===== config.mk =====
export PLATFORM = asap7
export DESIGN_NAME = rs_issue_arbiter_flat
export DESIGN_NICKNAME = d
export VERILOG_FILES = /design/src/rtl/rs_issue_arbiter_if.sv /design/src/rtl/rs_issue_arbiter.sv /design/src/flat_wrapper.sv
export SDC_FILE = /design/constraint.sdc
export NUM_CORES = 1
export LEC_CHECK = 0
export BUFFER_PORTS_ARGS = -buffer_cell BUFx2_ASAP7_75t_R
export CELL_PAD_IN_SITES_DETAIL_PLACEMENT = 1
export CELL_PAD_IN_SITES_GLOBAL_PLACEMENT = 1
export CORE_UTILIZATION = 43
export CORNER = TC
export DETAILED_ROUTE_END_ITERATION = 10
export GPL_ROUTABILITY_DRIVEN = 0
export HOLD_SLACK_MARGIN = 2.0
export PLACE_DENSITY_LB_ADDON = 0.1
export REMOVE_ABC_BUFFERS = 1
export SKIP_CTS_REPAIR_TIMING = 1
export SYNTH_ARGS = -nofsm -noshare
export SYNTH_HDL_FRONTEND = slang
export SYNTH_SLANG_ARGS = --single-unit

===== constraint.sdc =====
# times in ps, capacitances in fF
create_clock -name clk -period 350 [get_ports clk]
set_input_delay 52.5 -clock clk [delete_from_list [all_inputs] [get_ports clk]]
set_output_delay 52.5 -clock clk [all_outputs]
set_load 0.5 [all_outputs]

===== src/rtl/rs_issue_arbiter_if.sv =====
// Issue-side bundle for one reservation station: allocation lanes, per-slot readiness,
// the FU valid/ready handshake, slot return and occupancy. master = arbiter, slave = RS/FU side.
interface rs_issue_arbiter_if #(
    parameter int NUM_RS_ENTRIES = 8
);
    localparam int IW = $clog2(NUM_RS_ENTRIES);

    logic                      flush;
    logic                      alloc_valid_0;
    logic [IW-1:0]             alloc_idx_0;
    logic                      alloc_valid_1;
    logic [IW-1:0]             alloc_idx_1;
    logic [NUM_RS_ENTRIES-1:0] entry_ready;
    logic                      issue_valid;
    logic [IW-1:0]             issue_idx;
    logic                      issue_ready;
    logic                      issue_free_valid;
    logic [IW:0]               issue_free;
    logic [IW:0]               occupancy;

    modport master (
        input  flush, alloc_valid_0, alloc_idx_0, alloc_valid_1, alloc_idx_1,
               entry_ready, issue_ready,
        output issue_valid, issue_idx, issue_free_valid, issue_free, occupancy
    );

    modport slave (
        output flush, alloc_valid_0, alloc_idx_0, alloc_valid_1, alloc_idx_1,
               entry_ready, issue_ready,
        input  issue_valid, issue_idx, issue_free_valid, issue_free, occupancy
    );
endinterface


===== src/rtl/rs_issue_arbiter.sv =====
// Reservation-station issue scheduler: picks one ready occupied slot per cycle for the FU and
// returns fired slots to the free list. RS_AGE_ORDER_EN selects oldest-first, else lowest index.
module rs_issue_arbiter #(
    parameter int NUM_RS_ENTRIES = 8,
    parameter int TYPE           = 0
) (
    input logic             clk,
    input logic             rst_n,
    rs_issue_arbiter_if.master bus
);
    localparam int N  = NUM_RS_ENTRIES;
    localparam int IW = $clog2(N);

    if (TYPE < 0 || TYPE > 2 || N < 2 || (N & (N - 1)) != 0) begin : g_bad_cfg
        $error("rs_issue_arbiter: unsupported TYPE or NUM_RS_ENTRIES");
    end

    logic [N-1:0]  occ;
    logic [N-1:0]  alloc_oh;
    logic [N-1:0]  pres_oh;
    logic [N-1:0]  cand;
    logic [IW:0]   occ_cnt;
    logic [IW:0]   alloc_cnt;
    logic          iv;
    logic [IW-1:0] iidx;
    logic          fv;
    logic [IW:0]   fidx;
    logic          fire;
    logic          sel_any;
    logic [IW-1:0] sel_idx;

    assign fire      = iv & bus.issue_ready;
    assign alloc_cnt = (IW+1)'(bus.alloc_valid_0) + (IW+1)'(bus.alloc_valid_1);

    always_comb begin
        alloc_oh = '0;
        pres_oh  = '0;
        if (bus.alloc_valid_0) alloc_oh[bus.alloc_idx_0] = 1'b1;
        if (bus.alloc_valid_1) alloc_oh[bus.alloc_idx_1] = 1'b1;
        if (iv)                pres_oh[iidx]             = 1'b1;
    end

    // The presented slot is never a candidate: it is either held or leaving this edge.
    assign cand    = occ & bus.entry_ready & ~pres_oh;
    assign sel_any = |cand;

`ifdef RS_AGE_ORDER_EN
    logic [N-1:0][N-1:0] older;
    logic [N-1:0][N-1:0] older_nxt;
    logic [N-1:0]        sel_oh;

    // A new slot is younger than everything occupied now; lane 0 beats lane 1 on a tie.
    always_comb begin
        older_nxt = older;
        if (bus.alloc_valid_0) begin
            for (int j = 0; j < N; j++) begin
                older_nxt[bus.alloc_idx_0][j] = 1'b0;
                older_nxt[j][bus.alloc_idx_0] = occ[j];
            end
        end
        if (bus.alloc_valid_1) begin
            for (int j = 0; j < N; j++) begin
                older_nxt[bus.alloc_idx_1][j] = 1'b0;
                older_nxt[j][bus.alloc_idx_1] = occ[j];
            end
        end
        if (bus.alloc_valid_0 && bus.alloc_valid_1) begin
            older_nxt[bus.alloc_idx_0][bus.alloc_idx_1] = 1'b1;
            older_nxt[bus.alloc_idx_1][bus.alloc_idx_0] = 1'b0;
        end
    end

    always_comb begin
        sel_oh  = '0;
        sel_idx = '0;
        for (int i = 0; i < N; i++) begin
            sel_oh[i] = cand[i];
            for (int j = 0; j < N; j++)
                if (cand[j] && older[j][i]) sel_oh[i] = 1'b0;
        end
        for (int i = 0; i < N; i++)
            if (sel_oh[i]) sel_idx = sel_idx | IW'(i);
    end

    always_ff @(posedge clk or negedge rst_n) begin
        if (!rst_n)         older <= '0;
        else if (bus.flush) older <= '0;
        else                older <= older_nxt;
    end
`else
    always_comb begin
        sel_idx = '0;
        for (int i = N - 1; i >= 0; i--)
            if (cand[i]) sel_idx = IW'(i);
    end
`endif

    always_ff @(posedge clk or negedge rst_n) begin
        if (!rst_n) begin
            occ     <= '0;
            occ_cnt <= '0;
            iv      <= 1'b0;
            iidx    <= '0;
            fv      <= 1'b0;
            fidx    <= '0;
        end else if (bus.flush) begin
            occ     <= '0;
            occ_cnt <= '0;
            iv      <= 1'b0;
            fv      <= 1'b0;
        end else begin
            occ     <= (occ & ~(pres_oh & {N{fire}})) | alloc_oh;
            occ_cnt <= occ_cnt + alloc_cnt - (IW+1)'(fire);
            fv      <= fire;
            if (fire) fidx <= {1'b0, iidx};
            if (!iv || fire) begin
                iv <= sel_any;
                if (sel_any) iidx <= sel_idx;
            end
        end
    end

    assign bus.issue_valid      = iv;
    assign bus.issue_idx        = iidx;
    assign bus.issue_free_valid = fv;
    assign bus.issue_free       = fidx;
    assign bus.occupancy        = occ_cnt;
endmodule


===== src/flat_wrapper.sv =====
// flat-port wrapper written by rule: the top's interface ports become plain ports
module rs_issue_arbiter_flat 
#(
    parameter int NUM_RS_ENTRIES = 8,
    parameter int TYPE           = 0
)
  (clk, rst_n, bus_flush, bus_alloc_valid_0, bus_alloc_idx_0, bus_alloc_valid_1, bus_alloc_idx_1, bus_entry_ready, bus_issue_ready, bus_issue_valid, bus_issue_idx, bus_issue_free_valid, bus_issue_free, bus_occupancy);
  rs_issue_arbiter_if #(.NUM_RS_ENTRIES(NUM_RS_ENTRIES)) bus_i ();
  input logic clk;
  input logic rst_n;
  input wire logic [$bits(bus_i.flush)-1:0] bus_flush;
  input wire logic [$bits(bus_i.alloc_valid_0)-1:0] bus_alloc_valid_0;
  input wire logic [$bits(bus_i.alloc_idx_0)-1:0] bus_alloc_idx_0;
  input wire logic [$bits(bus_i.alloc_valid_1)-1:0] bus_alloc_valid_1;
  input wire logic [$bits(bus_i.alloc_idx_1)-1:0] bus_alloc_idx_1;
  input wire logic [$bits(bus_i.entry_ready)-1:0] bus_entry_ready;
  input wire logic [$bits(bus_i.issue_ready)-1:0] bus_issue_ready;
  output wire logic [$bits(bus_i.issue_valid)-1:0] bus_issue_valid;
  output wire logic [$bits(bus_i.issue_idx)-1:0] bus_issue_idx;
  output wire logic [$bits(bus_i.issue_free_valid)-1:0] bus_issue_free_valid;
  output wire logic [$bits(bus_i.issue_free)-1:0] bus_issue_free;
  output wire logic [$bits(bus_i.occupancy)-1:0] bus_occupancy;
  assign bus_i.flush = bus_flush;
  assign bus_i.alloc_valid_0 = bus_alloc_valid_0;
  assign bus_i.alloc_idx_0 = bus_alloc_idx_0;
  assign bus_i.alloc_valid_1 = bus_alloc_valid_1;
  assign bus_i.alloc_idx_1 = bus_alloc_idx_1;
  assign bus_i.entry_ready = bus_entry_ready;
  assign bus_i.issue_ready = bus_issue_ready;
  assign bus_issue_valid = bus_i.issue_valid;
  assign bus_issue_idx = bus_i.issue_idx;
  assign bus_issue_free_valid = bus_i.issue_free_valid;
  assign bus_issue_free = bus_i.issue_free;
  assign bus_occupancy = bus_i.occupancy;
  rs_issue_arbiter #(.NUM_RS_ENTRIES(NUM_RS_ENTRIES), .TYPE(TYPE)) u_core (.clk(clk), .rst_n(rst_n), .bus(bus_i));
endmodule

==> results.sh, run 1 <==
export IMPL_internal_power_uw=155.5
export IMPL_area_growth_pct=22.18
export IMPL_critPathArrivalTime_ps=369
export IMPL_cts_sinks=20
export IMPL_power_density_mw_per_mm2=10010
export IMPL_clkTransAtPathRegs_ps=39
export IMPL_fmax_ghz=2.955
export IMPL_start_kind="flip-flop"
export IMPL_die_area_um2=80.68
export IMPL_die_x_um=8.982
export IMPL_min_path_type="input port to asynchronous set/reset pin"
export IMPL_fp_dieH_um=8.982
export IMPL_pwr_share_clk_pct=12.9
export IMPL_min_period_ps=338.4
export IMPL_gr_max_usage_layer="M3"
export IMPL_start_util_pct=44.94
export IMPL_setup_tns_ps=0
export IMPL_cap_violations=0
export IMPL_rsz0062_at_grt="false"
export IMPL_yosysWarnings=1
export IMPL_p_total_uw=256.5
export IMPL_ys_seq_area_share_pct=36.16
export IMPL_netSwitchingPower_uw=101.0
export IMPL_grt_m2_usage_pct=15.77
export IMPL_htreeDepth=1
export IMPL_clkLatencyLatePin_ps=48
export IMPL_switching_share_pct=39.38
export IMPL_dr_pass1_iters=2
export IMPL_synthCells=161
export IMPL_cp_end_kind="flip-flop"
export IMPL_worstMarginPinSlew_ps=88.20
export IMPL_track_usage_pct=7.423
export IMPL_required_ps=381
export IMPL_avgSynthCellArea_um2=0.1302
export IMPL_clock_skew_ps=4.781
export IMPL_cts_tree="built"
export IMPL_ys_seq_elements=20
export IMPL_dpl_hpwl_um=383.6
export IMPL_grt_pass1_wl_um=759
export IMPL_irDropWorstVdd_mv=2.000
export IMPL_ant_nets=0
export IMPL_utilization_pct=54.91
export IMPL_crit_path_start="u_core.bus.issue_idx[0]$_DFFE_PN0P_"
export IMPL_ios=33
export IMPL_diodes=0
export IMPL_drtIter0Drc=17
export IMPL_stdcell_count=265
export IMPL_p_seq_share_pct=34.5
export IMPL_reg2reg_from="u_core.bus.issue_idx[0]$_DFFE_PN0P_"
export IMPL_m4_usage_pct=1.836
export IMPL_grt_pass1_vias=1683
export IMPL_routed_wl_um=461
export IMPL_use_m3_pct=16.09
export IMPL_io_buffers=31
export IMPL_fillers=362
export IMPL_clockBufferDepth=2
export IMPL_dp_cells=261
export IMPL_core_um2=46.66
export IMPL_post_route_period_util_pct=96.68
export IMPL_relSlewSlack_pct=72.44
export IMPL_rows=25
export IMPL_critical_path_class="flip-flop to flip-flop"
export IMPL_syn_area_um2=20.97
export IMPL_cts_buffers=3
export IMPL_finish_instance_area_um2=25.62
export IMPL_combPwrFrac_pct=52.6
export IMPL_finalNetCount=237
export IMPL_drive_above_1_share_pct=39.53
export IMPL_report_final_slew_viol_count=0
export IMPL_power_leakage_uw=0.01752
export IMPL_vias=1665
export IMPL_final_hold_violation_count=0
export IMPL_setup_viol=0
export IMPL_drc=0
export IMPL_post_dp_cell_area_um2=25.33
export IMPL_grt_max_degree=21
export IMPL_cts_root_buffer="BUFx2"
export IMPL_status="finished, final reports clean"
export IMPL_wl_per_cell_um=1.740
export IMPL_grt_remaining_overflow=0
export IMPL_via_per_inst=6.283
export IMPL_cp_max_fo=6
export IMPL_ys_types=33
-- metal layers --
layer,share of wire [%],up-vias,routed length [um]
M1,-,635,-
M2,38,918,175
M3,51,92,234
M4,7.2,20,33
M5,3.7,0,17
M6,0,0,0
M7,0,-,0
-- power groups by stage --
stage / Clock [uW] / Combinational [uW] / Sequential, uW
finish: 33.0 / 135 / 88.6
global placement: 0 / 133 / 90.2
floorplan: 0 / 81.5 / 97.9
detailed placement: 0 / 135 / 90.8
global route: 34.9 / 142 / 89.4
CTS: 32.8 / 136 / 88.7
-- registers in the layout (all words and copies together), names as in the netlist --
name / cells
u_core.bus.issue_free: 3
u_core.bus.issue_free_valid: 1
u_core.bus.issue_idx: 3
u_core.bus.issue_valid: 1
u_core.bus.occupancy: 4
u_core.occ: 8
-- synthesized netlist by cell type (all sizes together) --
cell       number  area, um2
OA33            8      1.166
OR3             4     0.3499
XOR2            1     0.1604
AOI21           6     0.6998
OR4             2     0.2187
AND3            8     0.6998
NOR2            8     0.6998
AND4            1     0.1021
OR2             3     0.2624
AO211           1     0.2333
OA21            7     0.7144
AO21           10     0.8748
OAI21           1     0.1166
TIEHI           1    0.04374
AO32            3     0.3499
AND2           11     0.9623
NAND2          12      1.050
OA211           5     0.5832
DFFASRHQN      20      7.582
FA              1     0.2041
INV            29      1.312
NOR3            2     0.3208
TIELO           1    0.04374
AOI211          2     0.3499
XNOR2           5     0.8019
OR5             1     0.1166
AOI22           1     0.1458
BUF             7     0.8019
-- cells by family (layout without fill, tap and decap cells) --
group / Yosys count / count (layout) / synth area share, %
simple gates: 52 / 52 / 22.81
compound gates: 44 / 44 / 24.97
buf+inv: 36 / 71 / 10.08
flops: 20 / 20 / 36.16
xor+xnor: 6 / 6 / 4.590
other cells: 2 / 21 / 0.4172
fa+ha+maj: 1 / 1 / 0.9736
-- cells in the final DEF (no fill, tap or decap), types with 4 or more instances in the layout --
| master | Yosys | routed |
|---|---|---|
| BUFx2 | 2 | 34 |
| INVx1 | 28 | 28 |
| DFFASRHQNx1 | 20 | 20 |
| TIEHIx1 | 1 | 20 |
| NAND2x1 | 12 | 12 |
| AND2x2 | 11 | 11 |
| AO21x1 | 10 | 10 |
| OA33x2 | 8 | 8 |
| AND3x1 | 8 | 8 |
| NOR2x1 | 8 | 8 |
| OA21x2 | 7 | 7 |
| BUFx3 | 0 | 7 |
| AOI21x1 | 6 | 6 |
| XNOR2x2 | 5 | 5 |
| OA211x2 | 5 | 5 |
| OR3x1 | 4 | 4 |
-- layout make-up --
cell class | count | area [um2] | area share, %
Inverter | 29 | 1.312 | 5.122
Multi-Input combinational cell | 103 | 11.18 | 43.65
Clock inverter | 1 | 0.07290 | 0.2846
Sequential cell | 20 | 7.582 | 29.60
Tap cell | 50 | 1.458 | 5.692
Timing Repair Buffer | 38 | 2.872 | 11.21
Clock buffer | 3 | 0.2187 | 0.8537
Tie cell | 21 | 0.9185 | 3.586
-- worst max-delay path: stages, from the launching register on --
cell         delay [ps]
DFFASRHQNx1          88
BUFx3                35
NOR3x1               21
AOI211x1             27
AO21x1               35
OR5x1                56
OA211x2              45
AOI21x1              13
-- per-stage QoR --
step           setup slack (ps)  hold WS (ps)
6_report                  11.60         6.057
2_1_floorplan            -1.563         31.34
4_1_cts                   12.08         8.177
3_5_place_dp              18.47         68.16
3_3_place_gp              29.17         67.71
5_1_grt                  0.1160         6.619
-- worst paths after layout --
kind	to	slack, ps	cells after the start
worst max-delay path	u_core.bus.issue_idx[1]$_DFFE_PN0P_	12	7
worst min register to register	u_core.occ[4]$_DFF_PN0_	69	2
worst max register to register	u_core.bus.issue_idx[1]$_DFFE_PN0P_	12	7
max in group asynchronous	u_core.occ[7]$_DFF_PN0_	317	1
min in group clk	u_core.occ[4]$_DFF_PN0_	28	2
worst min-delay path	u_core.bus.occupancy[3]$_DFF_PN0_	6	1
No activity file was read; power rests on OpenSTA's default activity.
==> inputs of run 2 (changes only) <==
--- a/config.mk
+++ b/config.mk
@@ -13,6 +13,7 @@
 export DETAILED_ROUTE_END_ITERATION = 10
 export GPL_ROUTABILITY_DRIVEN = 0
 export HOLD_SLACK_MARGIN = 2.0
+export MAX_ROUTING_LAYER = M5
 export PLACE_DENSITY_LB_ADDON = 0.1
 export REMOVE_ABC_BUFFERS = 1
 export SKIP_CTS_REPAIR_TIMING = 1
==> constraint.sdc (replaced) <==
# times in ps, capacitances in fF
create_clock -name clk -period 350 [get_ports clk]
set_input_delay 87.5 -clock clk [delete_from_list [all_inputs] [get_ports clk]]
set_output_delay 87.5 -clock clk [all_outputs]
set_load 0.5 [all_outputs]
==> run 2 against run 1 <==
Flip-flop and latch count is the same. Clock-buffer cell count did not move. First-iteration DRC count grew to 3.5 times the previous value. Critical path depth stayed put. Clock power decreased by 5%. Sequential share of layout area stayed put. Utilization stayed put.
==> results.sh, run 2 (synthesis results as in run 1) <==
export IMPL_vias=1617
export IMPL_ff2ff_path_depth=7
export IMPL_irDropWorstVdd_mv=1.822
export IMPL_wl_per_cell_um=1.698
export IMPL_clock_skew_ps=4.820
export IMPL_final_hold_violation_count=0
export IMPL_crit_buf_inv=1
export IMPL_setup_tns_ps=0
export IMPL_largest_reg_flops=8
export IMPL_fp_dieH_um=8.982
export IMPL_dpl_hpwl_um=371.7
export IMPL_final_common_cell="BUFx2"
export IMPL_report_final_slew_viol_count=0
export IMPL_min_period_ps=335.4
export IMPL_required_ps=383
export IMPL_cts_buffers=3
export IMPL_grt_pass1_vias=1619
export IMPL_ios=33
export IMPL_routed_wl_um=450
export IMPL_via_per_inst=6.102
export IMPL_min_path_type="input port to asynchronous set/reset pin"
export IMPL_crit_cells=7
export IMPL_dr_wl_m3_um=230
export IMPL_critical_path_class="flip-flop to flip-flop"
export IMPL_clockBufferDepth=2
export IMPL_fmax_ghz=2.981
export IMPL_grt_max_degree=21
export IMPL_post_route_period_util_pct=95.84
export IMPL_drtIter0Drc=60
export IMPL_top_layer="M5"
export IMPL_finalNetCount=237
export IMPL_core_um2=46.66
export IMPL_mostFrequentLayoutCells="BUFx2 (34), INVx1 (28), DFFASRHQNx1 (20), TIEHIx1 (20), NAND2x1 (12)"
export IMPL_largest_register="u_core.occ"
export IMPL_holdWs_ps=42.23
export IMPL_track_usage_pct=9.276
export IMPL_dp_slack_ps=12.83
export IMPL_area_growth_pct=22.18
export IMPL_ant_nets=0
export IMPL_die_x_um=8.982
export IMPL_drc=0
export IMPL_grt_remaining_overflow=0
export IMPL_rows=25
export IMPL_status="finished, final reports clean"
export IMPL_cts_tree="built"
export IMPL_start_util_pct=44.94
export IMPL_power_density_mw_per_mm2=9859
export IMPL_grt_pass1_wl_um=725
export IMPL_clkLatencyLatePin_ps=48
export IMPL_dr_pass1_iters=3
export IMPL_die_area_um2=80.68
export IMPL_slowest_delay_ps=83
export IMPL_diodes=0
export IMPL_m4WireLength_um=22
export IMPL_crit_path_top_delay_cell="DFFASRHQNx1"
export IMPL_path_cells="BUFx3, NOR3x1, AOI211x1, AO21x1, OR5x1, OA211x2, AOI21x1"
export IMPL_layout_setup_ws_ps=14.55
export IMPL_critPathArrivalTime_ps=368
export IMPL_p_total_uw=252.6
export IMPL_rsz0062_at_grt="false"
export IMPL_cp_max_fo=8
export IMPL_cts_sinks=20
export IMPL_cp_end_kind="flip-flop"
export IMPL_drive_above_1_share_pct=39.53
export IMPL_cts_root_buffer="BUFx2"
export IMPL_setup_viol=0
export IMPL_power_leakage_uw=0.01747
export IMPL_cp_top_family="compound AO/OA/AOI/OAI gates"
export IMPL_wl_m2_um=175
export IMPL_cap_violations=0
export IMPL_start_kind="flip-flop"
export IMPL_worstMarginPinSlew_ps=86.79
export IMPL_relSlewSlack_pct=72.88
export IMPL_htreeDepth=1
export IMPL_io_buffers=31
export IMPL_clkTransAtPathRegs_ps=36
==> run 2: area by class of cell <==
cell class	instances	area, um2
clock buffers	3	0.2187
clock inverters	1	0.07290
fillers	354	21.04
inverters	29	1.312
multi-input cells	103	11.18
flip-flops and latches	20	7.582
well taps	50	1.458
tie cells	21	0.9185
repair buffers	38	2.872
==> run 2: worst paths after layout <==
check | from | endpoint | slack, ps
min reg2reg | u_core.occ[7]$_DFF_PN0_ | u_core.occ[7]$_DFF_PN0_ | 69
max reg2reg | u_core.bus.issue_idx[0]$_DFFE_PN0P_ | u_core.bus.issue_idx[1]$_DFFE_PN0P_ | 15
max | u_core.bus.issue_idx[0]$_DFFE_PN0P_ | u_core.bus.issue_idx[1]$_DFFE_PN0P_ | 15
min | rst_n | u_core.bus.occupancy[3]$_DFF_PN0_ | 42
min in group clk | bus_flush | u_core.occ[7]$_DFF_PN0_ | 66
max in group asynchronous | rst_n | u_core.bus.issue_idx[2]$_DFFE_PN0P_ | 280
==> run 2: power breakdown <==
group | total [uW] | switching [uW] | leakage, uW | internal (uW)
registers | 91.2 | 16.4 | 0.00322 | 74.8
logic | 130 | 60.3 | 0.0140 | 69.6
clock network | 31.5 | 21.4 | 0.000281 | 10.1
==> run 2: per-stage QoR <==
| step | instance area [um2] | util [%] | std cells |
|---|---|---|---|
| after floorplan | 21.00 | - | 173 |
| final | 25.62 | 54.91 | 265 |
| after CTS | 25.62 | 54.91 | 265 |
| after global routing | 25.62 | 54.91 | 265 |
| after global placement | 25.33 | 54.28 | 261 |
| after detailed placement | 25.33 | 54.28 | 261 |
==> run 2: per-layer routing <==
layer,track usage (%),vias up
M1,-,635
M2,14.99,897
M3,15.09,62
M4,1.994,23
M5,2.308,0
M6,-,0
M7,-,-
==> inputs of run 3 (changes only) <==
--- a/config.mk
+++ b/config.mk
@@ -12,10 +12,10 @@
 export CORNER = TC
 export DETAILED_ROUTE_END_ITERATION = 10
 export GPL_ROUTABILITY_DRIVEN = 0
+export GPL_TIMING_DRIVEN = 0
 export HOLD_SLACK_MARGIN = 2.0
 export MAX_ROUTING_LAYER = M5
 export PLACE_DENSITY_LB_ADDON = 0.1
-export REMOVE_ABC_BUFFERS = 1
 export SKIP_CTS_REPAIR_TIMING = 1
 export SYNTH_ARGS = -nofsm -noshare
 export SYNTH_HDL_FRONTEND = slang
==> run 3 against run 2 <==
Flip-flop and latch count stayed put. Maximum frequency fell by 0.23%. Clock skew down 0.21 ps. Sequential power decreased by 6.9%. Sequential share of layout area shrank 0.35 points. Worst setup slack worse by 0.77 ps. Utilization is 0.66 points higher. Largest cell class unchanged. Largest power group unchanged.
==> results.sh, run 3 (synthesis results as in run 1) <==
export IMPL_internal_power_uw=164.7
export IMPL_grt_pass1_vias=1664
export IMPL_setup_viol=0
export IMPL_slowest_delay_ps=68
export IMPL_dr_pass1_iters=4
export IMPL_final_hold_violation_count=0
export IMPL_rsz0062_at_grt="false"
export IMPL_drtIter0Drc=32
export IMPL_worstMarginPinSlew_ps=91.11
export IMPL_drive_above_1_share_pct=40.00
export IMPL_ff2ff_path_depth=10
export IMPL_clockBufferDepth=2
export IMPL_fmax_ghz=2.974
export IMPL_r2r_slack_ps=14
export IMPL_power_density_mw_per_mm2=10200
export IMPL_start_kind="flip-flop"
export IMPL_wl_m2_um=167
export IMPL_clkLatencyLatePin_ps=47
export IMPL_relSlewSlack_pct=71.53
export IMPL_min_path_type="input port to asynchronous set/reset pin"
export IMPL_grt_remaining_overflow=0
export IMPL_crit_cells=10
export IMPL_cts_tree="built"
export IMPL_vias=1617
export IMPL_diodes=0
export IMPL_report_final_slew_viol_count=0
export IMPL_start_util_pct=44.94
export IMPL_regArea_um2=7.582
export IMPL_p_seq_share_pct=32.1
export IMPL_cap_violations=0
export IMPL_crit_path_start="u_core.bus.issue_valid$_DFFE_PN0P_"
export IMPL_irDropWorstVdd_mv=2.222
export IMPL_ant_nets=0
export IMPL_crit_path_top_delay_cell="DFFASRHQNx1"
export IMPL_netSwitchingPower_uw=99.85
export IMPL_rows=25
export IMPL_htreeDepth=1
export IMPL_combPwrFrac_pct=52.8
export IMPL_timing_rr_end="u_core.bus.occupancy[3]$_DFF_PN0_"
export IMPL_ios=33
export IMPL_status="finished, final reports clean"
export IMPL_clkTransAtPathRegs_ps=38
export IMPL_worstSetupEndpoint="u_core.bus.occupancy[3]$_DFF_PN0_"
export IMPL_cp_top_family="simple AND/OR/NAND/NOR gates"
export IMPL_m4WireLength_um=28
export IMPL_critical_path_class="flip-flop to flip-flop"
export IMPL_die_x_um=8.982
export IMPL_switching_share_pct=37.74
export IMPL_final_common_cell="BUFx2"
export IMPL_largest_register="u_core.occ"
export IMPL_dp_cells=261
export IMPL_dr_wl_m3_um=239
export IMPL_cts_sinks=20
export IMPL_post_route_period_util_pct=96.06
export IMPL_fp_dieH_um=8.982
export IMPL_grt_pass1_wl_um=764
export IMPL_dpl_hpwl_um=370
export IMPL_via_per_inst=6.102
export IMPL_cp_max_fo=10
export IMPL_die_area_um2=80.68
export IMPL_cts_root_buffer="BUFx2"
export IMPL_fillers=360
export IMPL_track_usage_pct=9.634
export IMPL_core_um2=46.66
export IMPL_critPathArrivalTime_ps=373
export IMPL_min_period_ps=336.2
export IMPL_mostFrequentLayoutCells="BUFx2 (36), INVx1 (27), DFFASRHQNx1 (20), TIEHIx1 (20), NAND2x1 (12)"
export IMPL_cts_buffers=3
export IMPL_wl_per_cell_um=1.713
export IMPL_crit_buf_inv=2
export IMPL_multiInputGateArea_um2=11.18
export IMPL_clock_skew_ps=4.614
export IMPL_drc=0
export IMPL_grt_max_degree=21
export IMPL_routed_wl_um=454
export IMPL_power_leakage_uw=0.01810
export IMPL_area_growth_pct=23.64
export IMPL_path_cells="BUFx6f, INVx2, AND2x2, XNOR2x2, NAND2x1, FAx1, AND3x1, AO21x1, XNOR2x2, AND2x2"
export IMPL_required_ps=387
export IMPL_reg2reg_from="u_core.bus.issue_valid$_DFFE_PN0P_"
export IMPL_finalNetCount=237
export IMPL_stdcell_count=265
export IMPL_setup_tns_ps=0
export IMPL_cp_end_kind="flip-flop"
export IMPL_pwr_share_clk_pct=15.1
export IMPL_io_buffers=31
export IMPL_largest_reg_flops=8
export IMPL_top_layer="M5"
export IMPL_p_total_uw=264.5
run 3: cell types whose count changed in the layout (fill, tap and decap cells not counted), sizes merged:
cell and delta:
INV -1, BUF +1
run 3: layout make-up:
type	count	share of cell area (%)
sequential	20	29.25
clock buffer	4	1.519
tie	21	3.543
buffer	7	3.093
timing repair buffer	31	8.718
tap	50	5.624
inverter	29	5.118
multi-input combinational	103	43.14
run 3: worst min path at each step:
stage	from	to	slack (ps)	cells past startpoint
final	rst_n	u_core.bus.occupancy[1]$_DFF_PN0_	42	1
after global routing	rst_n	u_core.bus.occupancy[1]$_DFF_PN0_	43	1
after CTS	rst_n	u_core.bus.occupancy[1]$_DFF_PN0_	45	1
after detailed placement	u_core.occ[7]$_DFF_PN0_	u_core.occ[7]$_DFF_PN0_	72	2
after global placement	u_core.occ[7]$_DFF_PN0_	u_core.occ[7]$_DFF_PN0_	71	2
after floorplan	rst_n	u_core.bus.issue_free[0]$_DFFE_PN0P_	66	0
run 3: through the flow:
step	area (um2)	util [%]	hold WS, ps	setup slack, ps
floorplan	21.80	-	66.34	25.61
global placement	25.52	54.69	71.13	12.37
detailed placement	25.52	54.69	71.62	2.705
CTS	25.91	55.53	44.71	-1.447
global route	25.92	55.56	42.65	3.138
finish	25.92	55.56	41.99	13.78
run 3: power by group through the flow:
stage	clock network, uW	registers, uW	logic [uW]
finish	40.0	84.9	140
global route	42.2	86.1	147
floorplan	0	85.4	106
CTS	40.3	85.2	140
global placement	0	86.4	137
detailed placement	0	87.0	140
run 3: worst register-to-register path, stage delays in order, from the launching register on:
cell         delay (ps)
DFFASRHQNx1          68
BUFx6f               28
INVx2                21
AND2x2               24
XNOR2x2              37
NAND2x1              18
FAx1                 33
AND3x1               26
AO21x1               23
XNOR2x2              29
AND2x2               19
run 3: layer usage:
layer	track usage, %	up-vias
M1	-	635
M2	15.64	879
M3	16.45	79
M4	1.469	24
M5	1.868	0
M6	-	0
M7	-	-
